[config.mk]
export PLATFORM = ihp-sg13g2
export DESIGN_NAME = ex_operand_stage
export DESIGN_NICKNAME = d
export VERILOG_FILES = /design/src/rtl/cpu_types_pkg.sv /design/src/rtl/fwd_unit.sv /design/src/rtl/ex_operand_stage.sv
export SDC_FILE = /design/constraint.sdc
export NUM_CORES = 1
export LEC_CHECK = 0
export ABC_CLOCK_PERIOD_IN_PS = 3100
export BUFFER_PORTS_ARGS = -buffer_cell sg13g2_buf_4
export CAP_MARGIN = 5
export CORE_ASPECT_RATIO = 1.25
export CORE_MARGIN = 20
export CORE_UTILIZATION = 42
export CTS_CLUSTER_SIZE = 5
export DETAILED_ROUTE_END_ITERATION = 7
export HOLD_SLACK_MARGIN = 0.1
export PLACE_DENSITY_LB_ADDON = 0.12
export RECOVER_POWER = 50
export SLEW_MARGIN = 20
export SYNTH_ARGS = -nofsm -noshare
export SYNTH_HDL_FRONTEND = slang
export SYNTH_HIERARCHICAL = 1
export SYNTH_SLANG_ARGS = --single-unit
[constraint.sdc]
create_clock -name CLK -period 3.1 [get_ports CLK]
set_clock_uncertainty 0.1 [all_clocks]
set_input_delay 0.155 -clock CLK [delete_from_list [all_inputs] [get_ports CLK]]
set_output_delay 0.155 -clock CLK [all_outputs]
set_load 0.05 [all_outputs]
[src/rtl/cpu_types_pkg.sv]
// rtl/cpu_types_pkg.sv - shared CPU datapath types, ALU opcodes and forward-select codes
package cpu_types_pkg;

   typedef logic [31:0] word_t;
   typedef logic [4:0]  regbits_t;

   typedef enum logic [3:0] {
      ALU_ADD   = 4'h0,
      ALU_SUB   = 4'h1,
      ALU_AND   = 4'h2,
      ALU_OR    = 4'h3,
      ALU_XOR   = 4'h4,
      ALU_NOR   = 4'h5,
      ALU_SLT   = 4'h6,
      ALU_SLTU  = 4'h7,
      ALU_SLL   = 4'h8,
      ALU_SRL   = 4'h9,
      ALU_SRA   = 4'hA,
      ALU_LUI   = 4'hB,
      ALU_PASSA = 4'hC,
      ALU_PASSB = 4'hD,
      ALU_ADDU  = 4'hE,
      ALU_SUBU  = 4'hF
   } aluop_t;

   localparam logic [1:0] FWD_NONE = 2'd0;
   localparam logic [1:0] FWD_EXM  = 2'd1;
   localparam logic [1:0] FWD_WB   = 2'd2;

endpackage

[src/rtl/fwd_unit.sv]
// rtl/fwd_unit.sv - forward source select for one ALU operand
module fwd_unit
   import cpu_types_pkg::*;
#(
   parameter int WORD_W = 32,
   parameter int REG_W  = 5
) (
   input  logic [REG_W-1:0]  src,
   input  logic [WORD_W-1:0] latched,
   input  logic              exm_reg_write,
   input  logic [REG_W-1:0]  exm_rd,
   input  logic [WORD_W-1:0] exm_result,
   input  logic              wb_reg_write,
   input  logic [REG_W-1:0]  wb_rd,
   input  logic [WORD_W-1:0] wb_result,
   output logic [1:0]        sel,
   output logic [WORD_W-1:0] data
);

   // r0 never forwards; the younger EX/MEM result beats MEM/WB
   always_comb begin
      sel  = FWD_NONE;
      data = latched;
      if (src != '0) begin
         if (exm_reg_write && (exm_rd == src)) begin
            sel  = FWD_EXM;
            data = exm_result;
         end else if (wb_reg_write && (wb_rd == src)) begin
            sel  = FWD_WB;
            data = wb_result;
         end
      end
   end

endmodule

[src/rtl/ex_operand_stage.sv]
// rtl/ex_operand_stage.sv - EX operand register with forwarding, load-use stall and backpressure
module ex_operand_stage
   import cpu_types_pkg::*;
#(
   parameter int WORD_W = 32,
   parameter int REG_W  = 5
) (
   input  logic              CLK,
   input  logic              RST,
   input  logic              id_valid,
   input  logic [3:0]        id_aluop,
   input  logic [REG_W-1:0]  id_rs,
   input  logic [REG_W-1:0]  id_rt,
   input  logic [WORD_W-1:0] id_rs_data,
   input  logic [WORD_W-1:0] id_rt_data,
   input  logic [WORD_W-1:0] id_imm,
   input  logic              id_use_imm,
   input  logic [REG_W-1:0]  id_rd,
   input  logic              id_reg_write,
   input  logic              id_mem_read,
   output logic              stall_id,
   input  logic              exm_reg_write,
   input  logic [REG_W-1:0]  exm_rd,
   input  logic [WORD_W-1:0] exm_result,
   input  logic              wb_reg_write,
   input  logic [REG_W-1:0]  wb_rd,
   input  logic [WORD_W-1:0] wb_result,
   input  logic              ex_ready,
   input  logic              flush,
   output logic              ex_valid,
   output logic [WORD_W-1:0] portA,
   output logic [WORD_W-1:0] portB,
   output logic [3:0]        ALUOP,
   output logic [REG_W-1:0]  ex_rd,
   output logic              ex_reg_write,
   output logic              ex_mem_read,
   output logic [1:0]        fwd_a,
   output logic [1:0]        fwd_b
);

   logic              valid_q;
   aluop_t            aluop_q;
   logic [REG_W-1:0]  rs_q, rt_q, rd_q;
   logic [WORD_W-1:0] rs_data_q, rt_data_q, imm_q;
   logic              use_imm_q, reg_write_q, mem_read_q;

   logic [WORD_W-1:0] fwd_rs_data, fwd_rt_data;
   logic [1:0]        sel_rs, sel_rt;
   logic              hold, haz;

   fwd_unit #(.WORD_W(WORD_W), .REG_W(REG_W)) u_fwd_rs (
      .src(rs_q), .latched(rs_data_q),
      .exm_reg_write(exm_reg_write), .exm_rd(exm_rd), .exm_result(exm_result),
      .wb_reg_write(wb_reg_write), .wb_rd(wb_rd), .wb_result(wb_result),
      .sel(sel_rs), .data(fwd_rs_data)
   );

   fwd_unit #(.WORD_W(WORD_W), .REG_W(REG_W)) u_fwd_rt (
      .src(rt_q), .latched(rt_data_q),
      .exm_reg_write(exm_reg_write), .exm_rd(exm_rd), .exm_result(exm_result),
      .wb_reg_write(wb_reg_write), .wb_rd(wb_rd), .wb_result(wb_result),
      .sel(sel_rt), .data(fwd_rt_data)
   );

   // Operand muxing, pass-through gating and hazard detection
   always_comb begin
      ex_valid     = valid_q;
      ex_rd        = rd_q;
      ex_reg_write = valid_q && reg_write_q;
      ex_mem_read  = valid_q && mem_read_q;
      ALUOP        = aluop_q;
      portA        = fwd_rs_data;
      fwd_a        = sel_rs;
      portB        = use_imm_q ? imm_q : fwd_rt_data;
      fwd_b        = use_imm_q ? FWD_NONE : sel_rt;
      hold         = valid_q && !ex_ready;
      haz          = ex_mem_read && (rd_q != '0) && id_valid &&
                     ((id_rs == rd_q) || (!id_use_imm && (id_rt == rd_q)));
      stall_id     = haz || hold;
   end

   // Stage register: reset > flush > hold (refresh operands) > bubble > load
   always_ff @(posedge CLK) begin
      if (RST) begin
         valid_q     <= 1'b0;
         aluop_q     <= ALU_ADD;
         rs_q        <= '0;
         rt_q        <= '0;
         rd_q        <= '0;
         rs_data_q   <= '0;
         rt_data_q   <= '0;
         imm_q       <= '0;
         use_imm_q   <= 1'b0;
         reg_write_q <= 1'b0;
         mem_read_q  <= 1'b0;
      end else if (flush) begin
         valid_q <= 1'b0;
      end else if (hold) begin
         rs_data_q <= fwd_rs_data;
         rt_data_q <= fwd_rt_data;
      end else if (haz) begin
         valid_q     <= 1'b0;
         reg_write_q <= 1'b0;
         mem_read_q  <= 1'b0;
      end else begin
         valid_q     <= id_valid;
         aluop_q     <= aluop_t'(id_aluop);
         rs_q        <= id_rs;
         rt_q        <= id_rt;
         rd_q        <= id_rd;
         rs_data_q   <= id_rs_data;
         rt_data_q   <= id_rt_data;
         imm_q       <= id_imm;
         use_imm_q   <= id_use_imm;
         reg_write_q <= id_reg_write;
         mem_read_q  <= id_mem_read;
      end
   end

endmodule

After elaboration in Yosys (flattened, before gate mapping)

Cells that the tools add are included.

Flip-flop bits (word level): 119
Output and inout port bits: 81
Logic and storage cells: 64

Equality and inequality tests: 7
Mux-type cells: 21
Bitwise gates (word level): 3
Reductions and logical operators: 22

Operators with widths:

| operator                             | number |
|---|---|
| 32-bit two-way mux                   | 11 |
| 5-bit == test                        | 6 |
| 5-bit nonzero test                   | 3 |
| 2-bit two-way mux                    | 7 |
| 1-bit logical AND                    | 11 |
| 2-bit AND reduction                  | 2 |
| 1-bit two-way mux                    | 3 |
| 1-bit NOT                            | 3 |
| 3-bit AND reduction                  | 1 |
| 1-bit logical NOT                    | 2 |
| 1-bit logical OR                     | 2 |
| 2-bit != test, second input constant | 1 |
| 2-bit OR reduction                   | 1 |

Logic depth before layout (Yosys ltp)

Gate-level depths: netlist of run 1.

Depth in word-level cells: 6
Gate-level depth with buffers: 11
Mapped depth without buffers: 8

Hierarchy

Netlist of run 1, hierarchy kept.

By module, submodules not included:

| module           | times used | cells an instance | area an instance (um2) | seq. area each (um2) |
|---|---|---|---|---|
| ex_operand_stage | 1          | 1283              | 18982.1                | 5829.7 |
| fwd_unit         | 2          | 183               | 2264.4                 | 0.0 |

Least setup slack after synthesis of run 1

No wires, ideal clock.

Path type: reg-to-reg
From: register rs_q[0]
To: register rs_data_q[28]
Setup time: 121 ps
Arrival time: 1982 ps
Required time: 2879 ps
Setup slack: 897 ps
Cell stages (with the launch flop): 12
Buffers on the path: 3
Period minus slack after synthesis: 2203 ps
Path through: dfrbpq_1 -> nor4_2 -> a221oi_1 -> buf_2 -> and2_1 -> buf_4 -> buf_2 -> a221oi_1 -> mux2_1 -> nand3_1 -> mux2_1 -> nand3_1

Word-level cells in the longest chain between the ends: 6
Elaborated cells on any way between the ends: 9
Classes of those cells: 2 x eq/ne; 4 x mux; 3 x reduce/logical

Ends and longest elaborated chain:

| element                  | line                    | text |
|---|---|---|
| start: declaration       | ex_operand_stage.sv:43  | `logic [REG_W-1:0] rs_q, rt_q, rd_q;` |
| start signal: assignment | ex_operand_stage.sv:108 | `rs_q <= id_rs;` |
| 5-bit == test            | fwd_unit.sv:28          | `end else if (wb_reg_write && (wb_rd == src)) begin` |
| 1-bit logical AND        | fwd_unit.sv:28          |  |
| 32-bit two-way mux       | fwd_unit.sv:28          |  |
| 32-bit two-way mux       | fwd_unit.sv:25          | `if (exm_reg_write && (exm_rd == src)) begin` |
| 32-bit two-way mux (*)   | fwd_unit.sv:24          | `if (src != '0) begin` |
| named net portA[28]      | ex_operand_stage.sv:31  | `output logic [WORD_W-1:0] portA,` |
| 32-bit two-way mux (*)   | ex_operand_stage.sv:98  | `end else if (hold) begin` |
| end signal: assignment   | ex_operand_stage.sv:99  | `rs_data_q <= fwd_rs_data;` |
| end signal: assignment   | ex_operand_stage.sv:111 | `rs_data_q <= id_rs_data;` |
| end: declaration         | ex_operand_stage.sv:44  | `logic [WORD_W-1:0] rs_data_q, rt_data_q, imm_q;` |

Mark *: on every way through the listed nets, which the timed path passes. The rest lies on a longest branch.
A chain may end at the register's enable or synchronous reset.

Worst setup path after layout of run 1

From: register rt_q[4]
To: register rt_data_q[4]

Word-level cells in the longest chain between the ends: 6
Elaborated cells on any way between the ends: 9
Classes of those cells: 2 x eq/ne; 4 x mux; 3 x reduce/logical

Ends and longest elaborated chain:

| element                  | line                    | text |
|---|---|---|
| start: declaration       | ex_operand_stage.sv:43  |  |
| start signal: assignment | ex_operand_stage.sv:109 | `rt_q <= id_rt;` |
| 5-bit == test            | fwd_unit.sv:28          |  |
| 1-bit logical AND        | fwd_unit.sv:28          |  |
| 32-bit two-way mux       | fwd_unit.sv:28          |  |
| 32-bit two-way mux       | fwd_unit.sv:25          |  |
| 32-bit two-way mux (*)   | fwd_unit.sv:24          |  |
| named net fwd_rt_data[4] | ex_operand_stage.sv:47  | `logic [WORD_W-1:0] fwd_rs_data, fwd_rt_data;` |
| 32-bit two-way mux (*)   | ex_operand_stage.sv:98  |  |
| end signal: assignment   | ex_operand_stage.sv:100 | `rt_data_q <= fwd_rt_data;` |
| end signal: assignment   | ex_operand_stage.sv:112 | `rt_data_q <= id_rt_data;` |
| end: declaration         | ex_operand_stage.sv:44  |  |

Marked as above.

==> flow_summary_export.csv, run 1 <==
group,metric,value,unit
sta,finalSetupViolations,0,
synth,syn-instance-count,1649,
detailed_routing,wl,75000,um
sta,drv_fanout,1,
grt,grt_max_degree,17,
grt,antenna_found_initial,0,
worst_setup_path,cp_common_cell,"dlygate4sd3_1",
power,power_density,198,mW/mm^2
power,fin_total_pwr,0.00623,W
floorplanning,io_pins,280,
synth,synth_area_per_cell,14.3,sq um
sta,max_freq,0.344,GHz
floorplanning,n_tap_cell,0,
grt,grt_pass1_vias,14700,
final_layout,diodes,0,
floorplanning,rows,69,
cts,htree_levels,5,
cts,root_buffer,"buf_8",
place,dpl-instance-area,0.0280,sq mm
final_layout,nets,2514,
cts,cts-buffers-inserted,49,
sta,slew_viol_final,0,
cts,cts_tree,"built",
detailed_routing,vias_per_cell,6.41,
final_layout,mostFrequentLayoutCell,"buf_1",
power,ir_drop,7.82,mV
place,routabilityCongestion,0.585,
detailed_routing,vias,14900,
outcome,violations,"max-fanout violations",
worst_setup_path,crit_path_end_kind,"register",
sta,tns,0,ns
grt,overflow,0,
cts,clkSinkCount,119,
place,dp_slack,0.585,ns
worst_setup_path,max_stage_delay,0.52,ns
floorplanning,core,0.0551,sq mm
sta,post-route-min-period,2.91,ns
power,power_leakage,1690,nW
synth,syn_area,0.0235,sq mm
sta,fin_crit_sh,0.938,
place,hpwl,62400,um
worst_setup_path,start_kind,"register",
synth,synth_seq_area_share,0.248,
worst_setup_path,cp_max_fo,8,
worst_setup_path,r2r_setup_slack,0.19,ns
worst_setup_path,slowest_stage,"nor4_2",
synth,synth_top_flop_cell,"dfrbpq_1",
detailed_routing,drc,0,
final_layout,drive_gt1_frac,0.165,
worst_setup_path,crit_type,"register to register",
grt,grt_pass1_wl,109000,um
detailed_routing,wire_per_inst,32.3,um
synth,synthDistinctLibCells,34,
sta,rsz0062_at_grt,"false",
sta,fin_ws,0.191,ns
worst_setup_path,worstPathArrival,3.07,ns
cts,cts_buffer_depth,3,
cts,path_clk_slew,0.03,ns
worst_setup_path,path_cells,"xor2_1, nor4_2, buf_8, buf_2, a21oi_2, a221oi_1, and4_1, a21oi_1, dlygate4sd3_1, nand3_1, dlygate4sd3_1",
place,io_buffers,279,
grt,grt.total_usage,0.126,
floorplanning,initial_core_util,0.427,
sta,max_slew_margin,0.762,
synth,synth-warning-count,5,
floorplanning,die-area,0.0766,sq mm
synth,ys_seq_elements,119,
detailed_routing,drt_iter0_markers,1179,
worst_setup_path,crit_required,3.26,ns
detailed_routing,firstDrtPassIters,7,
sta,hold_viol,0,
outcome,status,"finished, violations left",
cts,cts_setup_buffers,0,
final_layout,area_delta_synth_final,33.7,%
detailed_routing,postRouteAntennaNets,0,
final_layout,final_cell_mix,"buf_1 (309), buf_4 (264), nand3_1 (249), mux2_1 (160), a221oi_1 (132)",
cts,clock_latency,0.38,ns
final_layout,final_area,0.0314,sq mm
min_path,hp-class,"input port to register",
run,drv_cap,0,
floorplanning,die_h,305,um
sta,tightest_slew,0.598,ns
floorplanning,die_w,252,um
final_layout,utilization,0.571,
-- worst max-delay path, delay by kind of cell (launching register included) --
family / cells / cell delay, ns
buffers and inverters: 4 / 1.14
flip-flops: 1 / 0.22
AO/OA/AOI/OAI: 3 / 0.42
XOR/XNOR: 1 / 0.14
AND/OR/NAND/NOR: 3 / 0.77
-- path summary, 6_finish.rpt --
check,startpoint,end,cells after the start
worst min-delay path,RST,rt_data_q[5],5
worst max register to register,rt_q[4],rt_data_q[4],11
worst max-delay path,rt_q[4],rt_data_q[4],11
worst min register to register,reg_write_q,reg_write_q,2
-- Yosys cell counts, types with 27 or more instances --
library cell  number  area (sq um)
buf_1             67           486
buf_2             72           653
nor2_1            56           406
inv_1             71           386
a221oi_1         132          1920
nand3_1          249          2260
and4_1            64           929
xor2_1            28           406
dfrbpq_1         119          5830
buf_4             27           392
nor2b_1           69           626
or3_1             49           622
nand4_1           64           697
nand2_1          109           791
buf_8             36           849
mux2_1           160          2900
a21oi_2           59           856
and3_1            52           660
a21oi_1          120          1090
-- layout make-up --
type	count	area (sq um)
Sequential cell	119	5830
Tie cell	119	864
Multi-Input combinational cell	1248	14600
Clock inverter	9	49.0
Timing Repair Buffer	706	8210
Inverter	72	394
Clock buffer	49	1500
Fill cell	3136	23700
-- stage by stage --
step | hold WS [ns] | cells
floorplan | 0.165 | 1767
global placement | 0.187 | 2140
detailed placement | 0.187 | 2140
CTS | 0.104 | 2322
global route | 0.125 | 2322
finish | 0.140 | 2322
-- power breakdown --
| part | total [W] | internal (W) | switching (W) |
|---|---|---|---|
| sequential | 0.00235 | 0.00227 | 0.0000812 |
| clock | 0.00221 | 0.00154 | 0.000673 |
| combinational | 0.00167 | 0.000705 | 0.000963 |
| total | 0.00623 | 0.00451 | 0.00172 |
-- repair_timing --
item	CTS	global route
hold buffers	124	0
resized for setup	0	0
hold endpoints to repair	119	0
-- kinds of logic (layout without fill, tap and decap cells) --
kind of cell / after synthesis / count (layout) / share of synthesized area
AND/OR/NAND/NOR: 740 / 740 / 0.314
AO/OA/AOI/OAI: 320 / 320 / 0.168
buffers and inverters: 281 / 836 / 0.129
multiplexers: 160 / 160 / 0.123
flip-flops: 119 / 119 / 0.248
XOR/XNOR: 28 / 28 / 0.0173
other: 1 / 119 / 0.000309
-- routing by layer --
metal / wire length (um) / track usage / vias to the layer above
Metal5: 162 / 0.000275 / -
Metal2: 35200 / 0.291 / 6848
Metal4: 4950 / 0.0130 / 20
Metal3: 34700 / 0.208 / 583
Metal1: - / - / 7438
-- state kept, by name (all words and copies together), names as in the netlist, 4 cells and up --
| register | cells |
|---|---|
| imm_q | 32 |
| ex_rd | 5 |
| rt_q | 5 |
| rt_data_q | 32 |
| rs_q | 5 |
| ALUOP | 4 |
| rs_data_q | 32 |
Note: power is estimated with default switching activity, not from simulation.
==> run 2, diff against run 1 <==
- ABC_CLOCK_PERIOD_IN_PS: 3100 -> 2500
- clock period: 3.1 -> 2.5 ns (I/O delays scaled with it)
==> flow_summary_export.csv, run 2 (synthesis gave the netlist of run 1 again) <==
group,metric,value,unit
outcome,status,"finished, violations left",
outcome,violations,"max-fanout violations",
sta,post-route-min-period,2.37,ns
sta,max_slew_margin,0.785,
min_path,hp-class,"input port to register",
worst_setup_path,cp_common_cell,"a221oi_1",
worst_setup_path,crit_type,"register to output pin",
worst_setup_path,r2r-end,"rs_data_q[9]",
sta,drv_fanout,1,
grt,grt.total_usage,0.128,
final_layout,diodes,0,
cts,htree_levels,5,
floorplanning,initial_core_util,0.427,
worst_setup_path,worstPathArrival,2.14,ns
worst_setup_path,r2r-start,"rs_q[2]",
place,io_buffers,279,
final_layout,final_area,0.0323,sq mm
worst_setup_path,crit_cells,9,
min_path,whs_endpoint,"rt_data_q[23]",
detailed_routing,wire_per_inst,32.0,um
worst_setup_path,crit_required,2.28,ns
worst_setup_path,start_kind,"register",
worst_setup_path,slowest_stage,"dfrbpq_1",
place,hpwl,63000,um
final_layout,area_delta_synth_final,37.2,%
power,power_density,242,mW/mm^2
cts,cts-buffers-inserted,49,
grt,grt_pass1_wl,112000,um
cts,cts_buffer_depth,3,
floorplanning,core,0.0551,sq mm
detailed_routing,vias,15300,
worst_setup_path,cp_top_family,"buffers and inverters",
place,routabilityCongestion,0.549,
final_layout,utilization,0.586,
sta,tns,0,ns
detailed_routing,drc,0,
sta,max_freq,0.423,GHz
worst_setup_path,r2r_cells,12,
cts,root_buffer,"buf_8",
min_path,whs_path_depth,6,
place,place_inst,2171,
final_layout,final_cell_mix,"buf_1 (314), buf_4 (273), nand3_1 (249), mux2_1 (160), a221oi_1 (132)",
place,dpl-instance-area,0.0285,sq mm
floorplanning,io_pins,280,
sta,hold_viol,0,
final_layout,nets,2585,
run,drv_cap,0,
worst_setup_path,cp_max_fo,8,
floorplanning,die-area,0.0766,sq mm
detailed_routing,vias_per_cell,6.39,
worst_setup_path,r2r_setup_slack,0.14,ns
sta,finalSetupViolations,0,
floorplanning,die_w,252,um
detailed_routing,drt_iter0_markers,1193,
sta,holdWs,0.137,ns
min_path,worstHoldStart,"wb_result[23]",
sta,slew_viol_final,0,
floorplanning,rows,69,
final_layout,reg.largest.list,"imm_q: 32 flops, rs_data_q: 32 flops, rt_data_q: 32 flops",
sta,fin_crit_sh,0.946,
cts,cts_tree,"built",
cts,clkSinkCount,119,
detailed_routing,postRouteAntennaNets,0,
worst_setup_path,path_cells,"or2_1, a221oi_1, buf_2, buf_2, buf_1, a221oi_1, a221oi_1, mux2_1, buf_4",
cts,clock_latency,0.38,ns
sta,tightest_slew,0.539,ns
final_layout,drive_gt1_frac,0.190,
power,ir_drop,6.94,mV
worst_setup_path,max_stage_delay,0.23,ns
final_layout,mostFrequentLayoutCell,"buf_1",
grt,overflow,0,
grt,antenna_found_initial,0,
floorplanning,die_h,305,um
worst_setup_path,timing.critical_path.buf_inv,4,
worst_setup_path,crit_path_end_kind,"output pin",
grt,grt_pass1_vias,15200,
sta,rsz0062_at_grt,"false",
cts,path_clk_slew,0.03,ns
power,power_leakage,1660,nW
final_layout,stdcell_count,2393,
detailed_routing,firstDrtPassIters,5,
grt,grt_max_degree,17,
detailed_routing,wl,76600,um
floorplanning,n_tap_cell,0,
run 2: how the worst max path moves through the flow:
stage	slack, ns	end	from
2_1_floorplan	0.30	rs_data_q[28]	rs_q[0]
3_3_place_gp	0.22	rs_data_q[5]	rs_q[1]
5_1_grt	0.001	portB[25]	rt_q[2]
6_report	0.13	portB[26]	rt_q[2]
4_1_cts	0.02	portA[4]	rs_q[2]
3_5_place_dp	0.18	rs_data_q[5]	rs_q[1]
run 2: layer usage:
layer   part of all wire  track usage  wire length (um)  vias to the layer above
Metal2              0.47        0.297             36300                     7095
Metal4             0.068       0.0145              5170                       12
Metal5            0.0013            0                97                        -
Metal3              0.46        0.209             35000                      606
Metal1                 -            -                 -                     7576
run 2: through the flow:
stage                     total power [W]  setup slack, ns
final                             0.00781            0.134
after global routing              0.00811          0.00123
after CTS                         0.00780           0.0190
after detailed placement          0.00492            0.184
after global placement            0.00490            0.216
after floorplan                   0.00416            0.297
run 2: cell type report:
type,instances,area (sq um)
Fill cell,3078,22800
Timing Repair Buffer,777,9000
Clock buffer,49,1500
Inverter,72,394
Clock inverter,9,49.0
Multi-Input combinational cell,1248,14600
Sequential cell,119,5830
Tie cell,119,864
run 2: timing repair:
action,4_1_cts,5_1_grt
setup buffers,9,29
endpoints found under the setup margin,14,33
pin swaps,4,13
hold endpoints to repair,119,0
gates resized for setup,1,10
hold buffers,126,0
run 2: worst register-to-register path, stage by stage (launching register included):
cell           delay, ns
dfrbpq_1            0.23
or2_1               0.13
a221oi_1            0.25
buf_2               0.19
buf_2               0.13
buf_2               0.12
a221oi_1            0.08
a221oi_1            0.19
mux2_1              0.17
nand3_1             0.11
mux2_1              0.14
nand3_1             0.04
dlygate4sd3_1       0.36
run 2: report_power, final:
group | switching (W) | internal [W] | total (W)
registers | 0.000101 | 0.00282 | 0.00292
clock network | 0.000825 | 0.00191 | 0.00273
logic | 0.00122 | 0.000944 | 0.00216
==> run 3, diff against run 2 <==
- ABC_CLOCK_PERIOD_IN_PS: 2500 -> 2200
- clock period: 2.5 -> 2.2 ns (I/O delays scaled with it)
==> flow_summary_export.csv, run 3 (synthesis gave the netlist of run 1 again) <==
group,metric,value,unit
outcome,status,"finished, violations left",
outcome,violations,"max-fanout violations",
detailed_routing,drc,0,
detailed_routing,vias_per_cell,6.49,
floorplanning,initial_core_util,0.427,
place,place_inst,2219,
run,drv_cap,0,
worst_setup_path,worstPathArrival,1.98,ns
sta,tightest_slew,0.513,ns
sta,fin_crit_sh,0.995,
worst_setup_path,crit_type,"register to output pin",
place,hpwl,65500,um
final_layout,final_area,0.0343,sq mm
floorplanning,rows,69,
detailed_routing,wire_per_inst,32.1,um
power,power_leakage,1570,nW
detailed_routing,vias,16400,
worst_setup_path,crit_path_end_kind,"output pin",
cts,root_buffer,"buf_8",
sta,max_freq,0.457,GHz
worst_setup_path,max_stage_delay,0.23,ns
cts,cts-buffers-inserted,49,
sta,max_slew_margin,0.796,
worst_setup_path,cp_top_family,"buffers and inverters",
grt,antenna_found_initial,0,
final_layout,reg.largest.list,"imm_q: 32 flops, rs_data_q: 32 flops, rt_data_q: 32 flops",
cts,cts_tree,"built",
detailed_routing,drt_iter0_markers,1320,
place,routabilityCongestion,0.567,
worst_setup_path,slowest_stage,"a221oi_1",
worst_setup_path,r2r_setup_slack,0.02,ns
cts,clkSinkCount,119,
detailed_routing,firstDrtPassIters,5,
sta,rsz0062_at_grt,"true",
cts,htree_levels,5,
floorplanning,io_pins,280,
sta,drv_fanout,1,
final_layout,mostFrequentLayoutCell,"buf_1",
final_layout,diodes,0,
sta,post-route-min-period,2.19,ns
grt,grt_pass1_vias,15700,
cts,path_clk_slew,0.03,ns
final_layout,stdcell_count,2530,
floorplanning,die-area,0.0766,sq mm
detailed_routing,wl,81100,um
floorplanning,core,0.0551,sq mm
floorplanning,die_h,305,um
final_layout,drive_gt1_frac,0.212,
final_layout,final_cell_mix,"buf_1 (350), buf_4 (266), nand3_1 (249), dlygate4sd3_1 (161), mux2_1 (157)",
sta,finalSetupViolations,0,
power,ir_drop,5.08,mV
final_layout,utilization,0.622,
final_layout,nets,2722,
place,io_buffers,279,
grt,grt_pass1_wl,117000,um
power,power_density,268,mW/mm^2
final_layout,area_delta_synth_final,45.8,%
worst_setup_path,start_kind,"register",
floorplanning,die_w,252,um
cts,cts_buffer_depth,3,
grt,grt.total_usage,0.135,
worst_setup_path,path_cells,"xor2_1, nor4_2, buf_4, buf_1, a221oi_1, a221oi_1, mux2_2, buf_4",
worst_setup_path,cp_max_fo,8,
worst_setup_path,timing.critical_path.buf_inv,3,
floorplanning,n_tap_cell,0,
sta,slew_viol_final,0,
sta,hold_viol,0,
grt,overflow,0,
place,dpl-instance-area,0.0289,sq mm
min_path,hp-class,"input port to register",
worst_setup_path,crit_required,1.99,ns
sta,holdWs,0.121,ns
detailed_routing,postRouteAntennaNets,0,
grt,grt_max_degree,17,
cts,clock_latency,0.37,ns
-- run 3: power breakdown --
part           total, W  switching, W  internal, W
Sequential      0.00332      0.000116      0.00320
Combinational   0.00276       0.00147      0.00129
Clock           0.00310      0.000935      0.00217
-- run 3: layer usage --
| metal | wire length, um | up-vias | global-route usage |
|---|---|---|---|
| Metal5 | 192 | - | 0 |
| Metal4 | 7360 | 32 | 0.0146 |
| Metal2 | 39400 | 7580 | 0.333 |
| Metal1 | - | 7848 | - |
| Metal3 | 34200 | 965 | 0.205 |
-- run 3: timing repair --
| item | CTS | global route |
|---|---|---|
| pin swaps | 15 | 44 |
| setup buffers | 53 | 41 |
| gates resized for setup | 36 | 69 |
| hold buffers | 162 | 0 |
| endpoints found under the hold margin | 119 | 0 |
| endpoints found under the setup margin | 47 | 81 |
-- run 3: final cells by class --
cell class / count / area [sq um]
fillers: 2931 / 20800
inverters: 72 / 394
flip-flops and latches: 119 / 5840
tie cells: 119 / 864
repair buffers: 914 / 11000
multi-input cells: 1248 / 14700
clock inverters: 9 / 49.0
clock buffers: 49 / 1500
-- run 3: worst reg2reg max path: cells and delay by family, from the launching register on --
kind / cells / stage delay [ns]
compound gates: 2 / 0.42
buf+inv: 3 / 0.66
flops: 1 / 0.22
mux: 1 / 0.18
simple gates: 4 / 0.49
-- run 3: final timing paths --
check                               startpoint             to  cells past startpoint
worst min register to register     reg_write_q    reg_write_q                      2
worst max register to register         rs_q[0]  rs_data_q[17]                     10
worst max-delay path                   rt_q[1]       portB[5]                      8
worst min-delay path            exm_result[26]  rs_data_q[26]                      6
-- run 3: through the flow --
stage | setup WS [ns] | power (W) | TNS, ns
after detailed placement | 0.00313 | 0.00565 | 0
after CTS | -0.00159 | 0.00906 | -0.00159
after floorplan | -0.00120 | 0.00473 | -0.00120
after global routing | -0.129 | 0.00951 | -1.39
after global placement | 0.0254 | 0.00562 | 0
final | 0.0108 | 0.00918 | 0
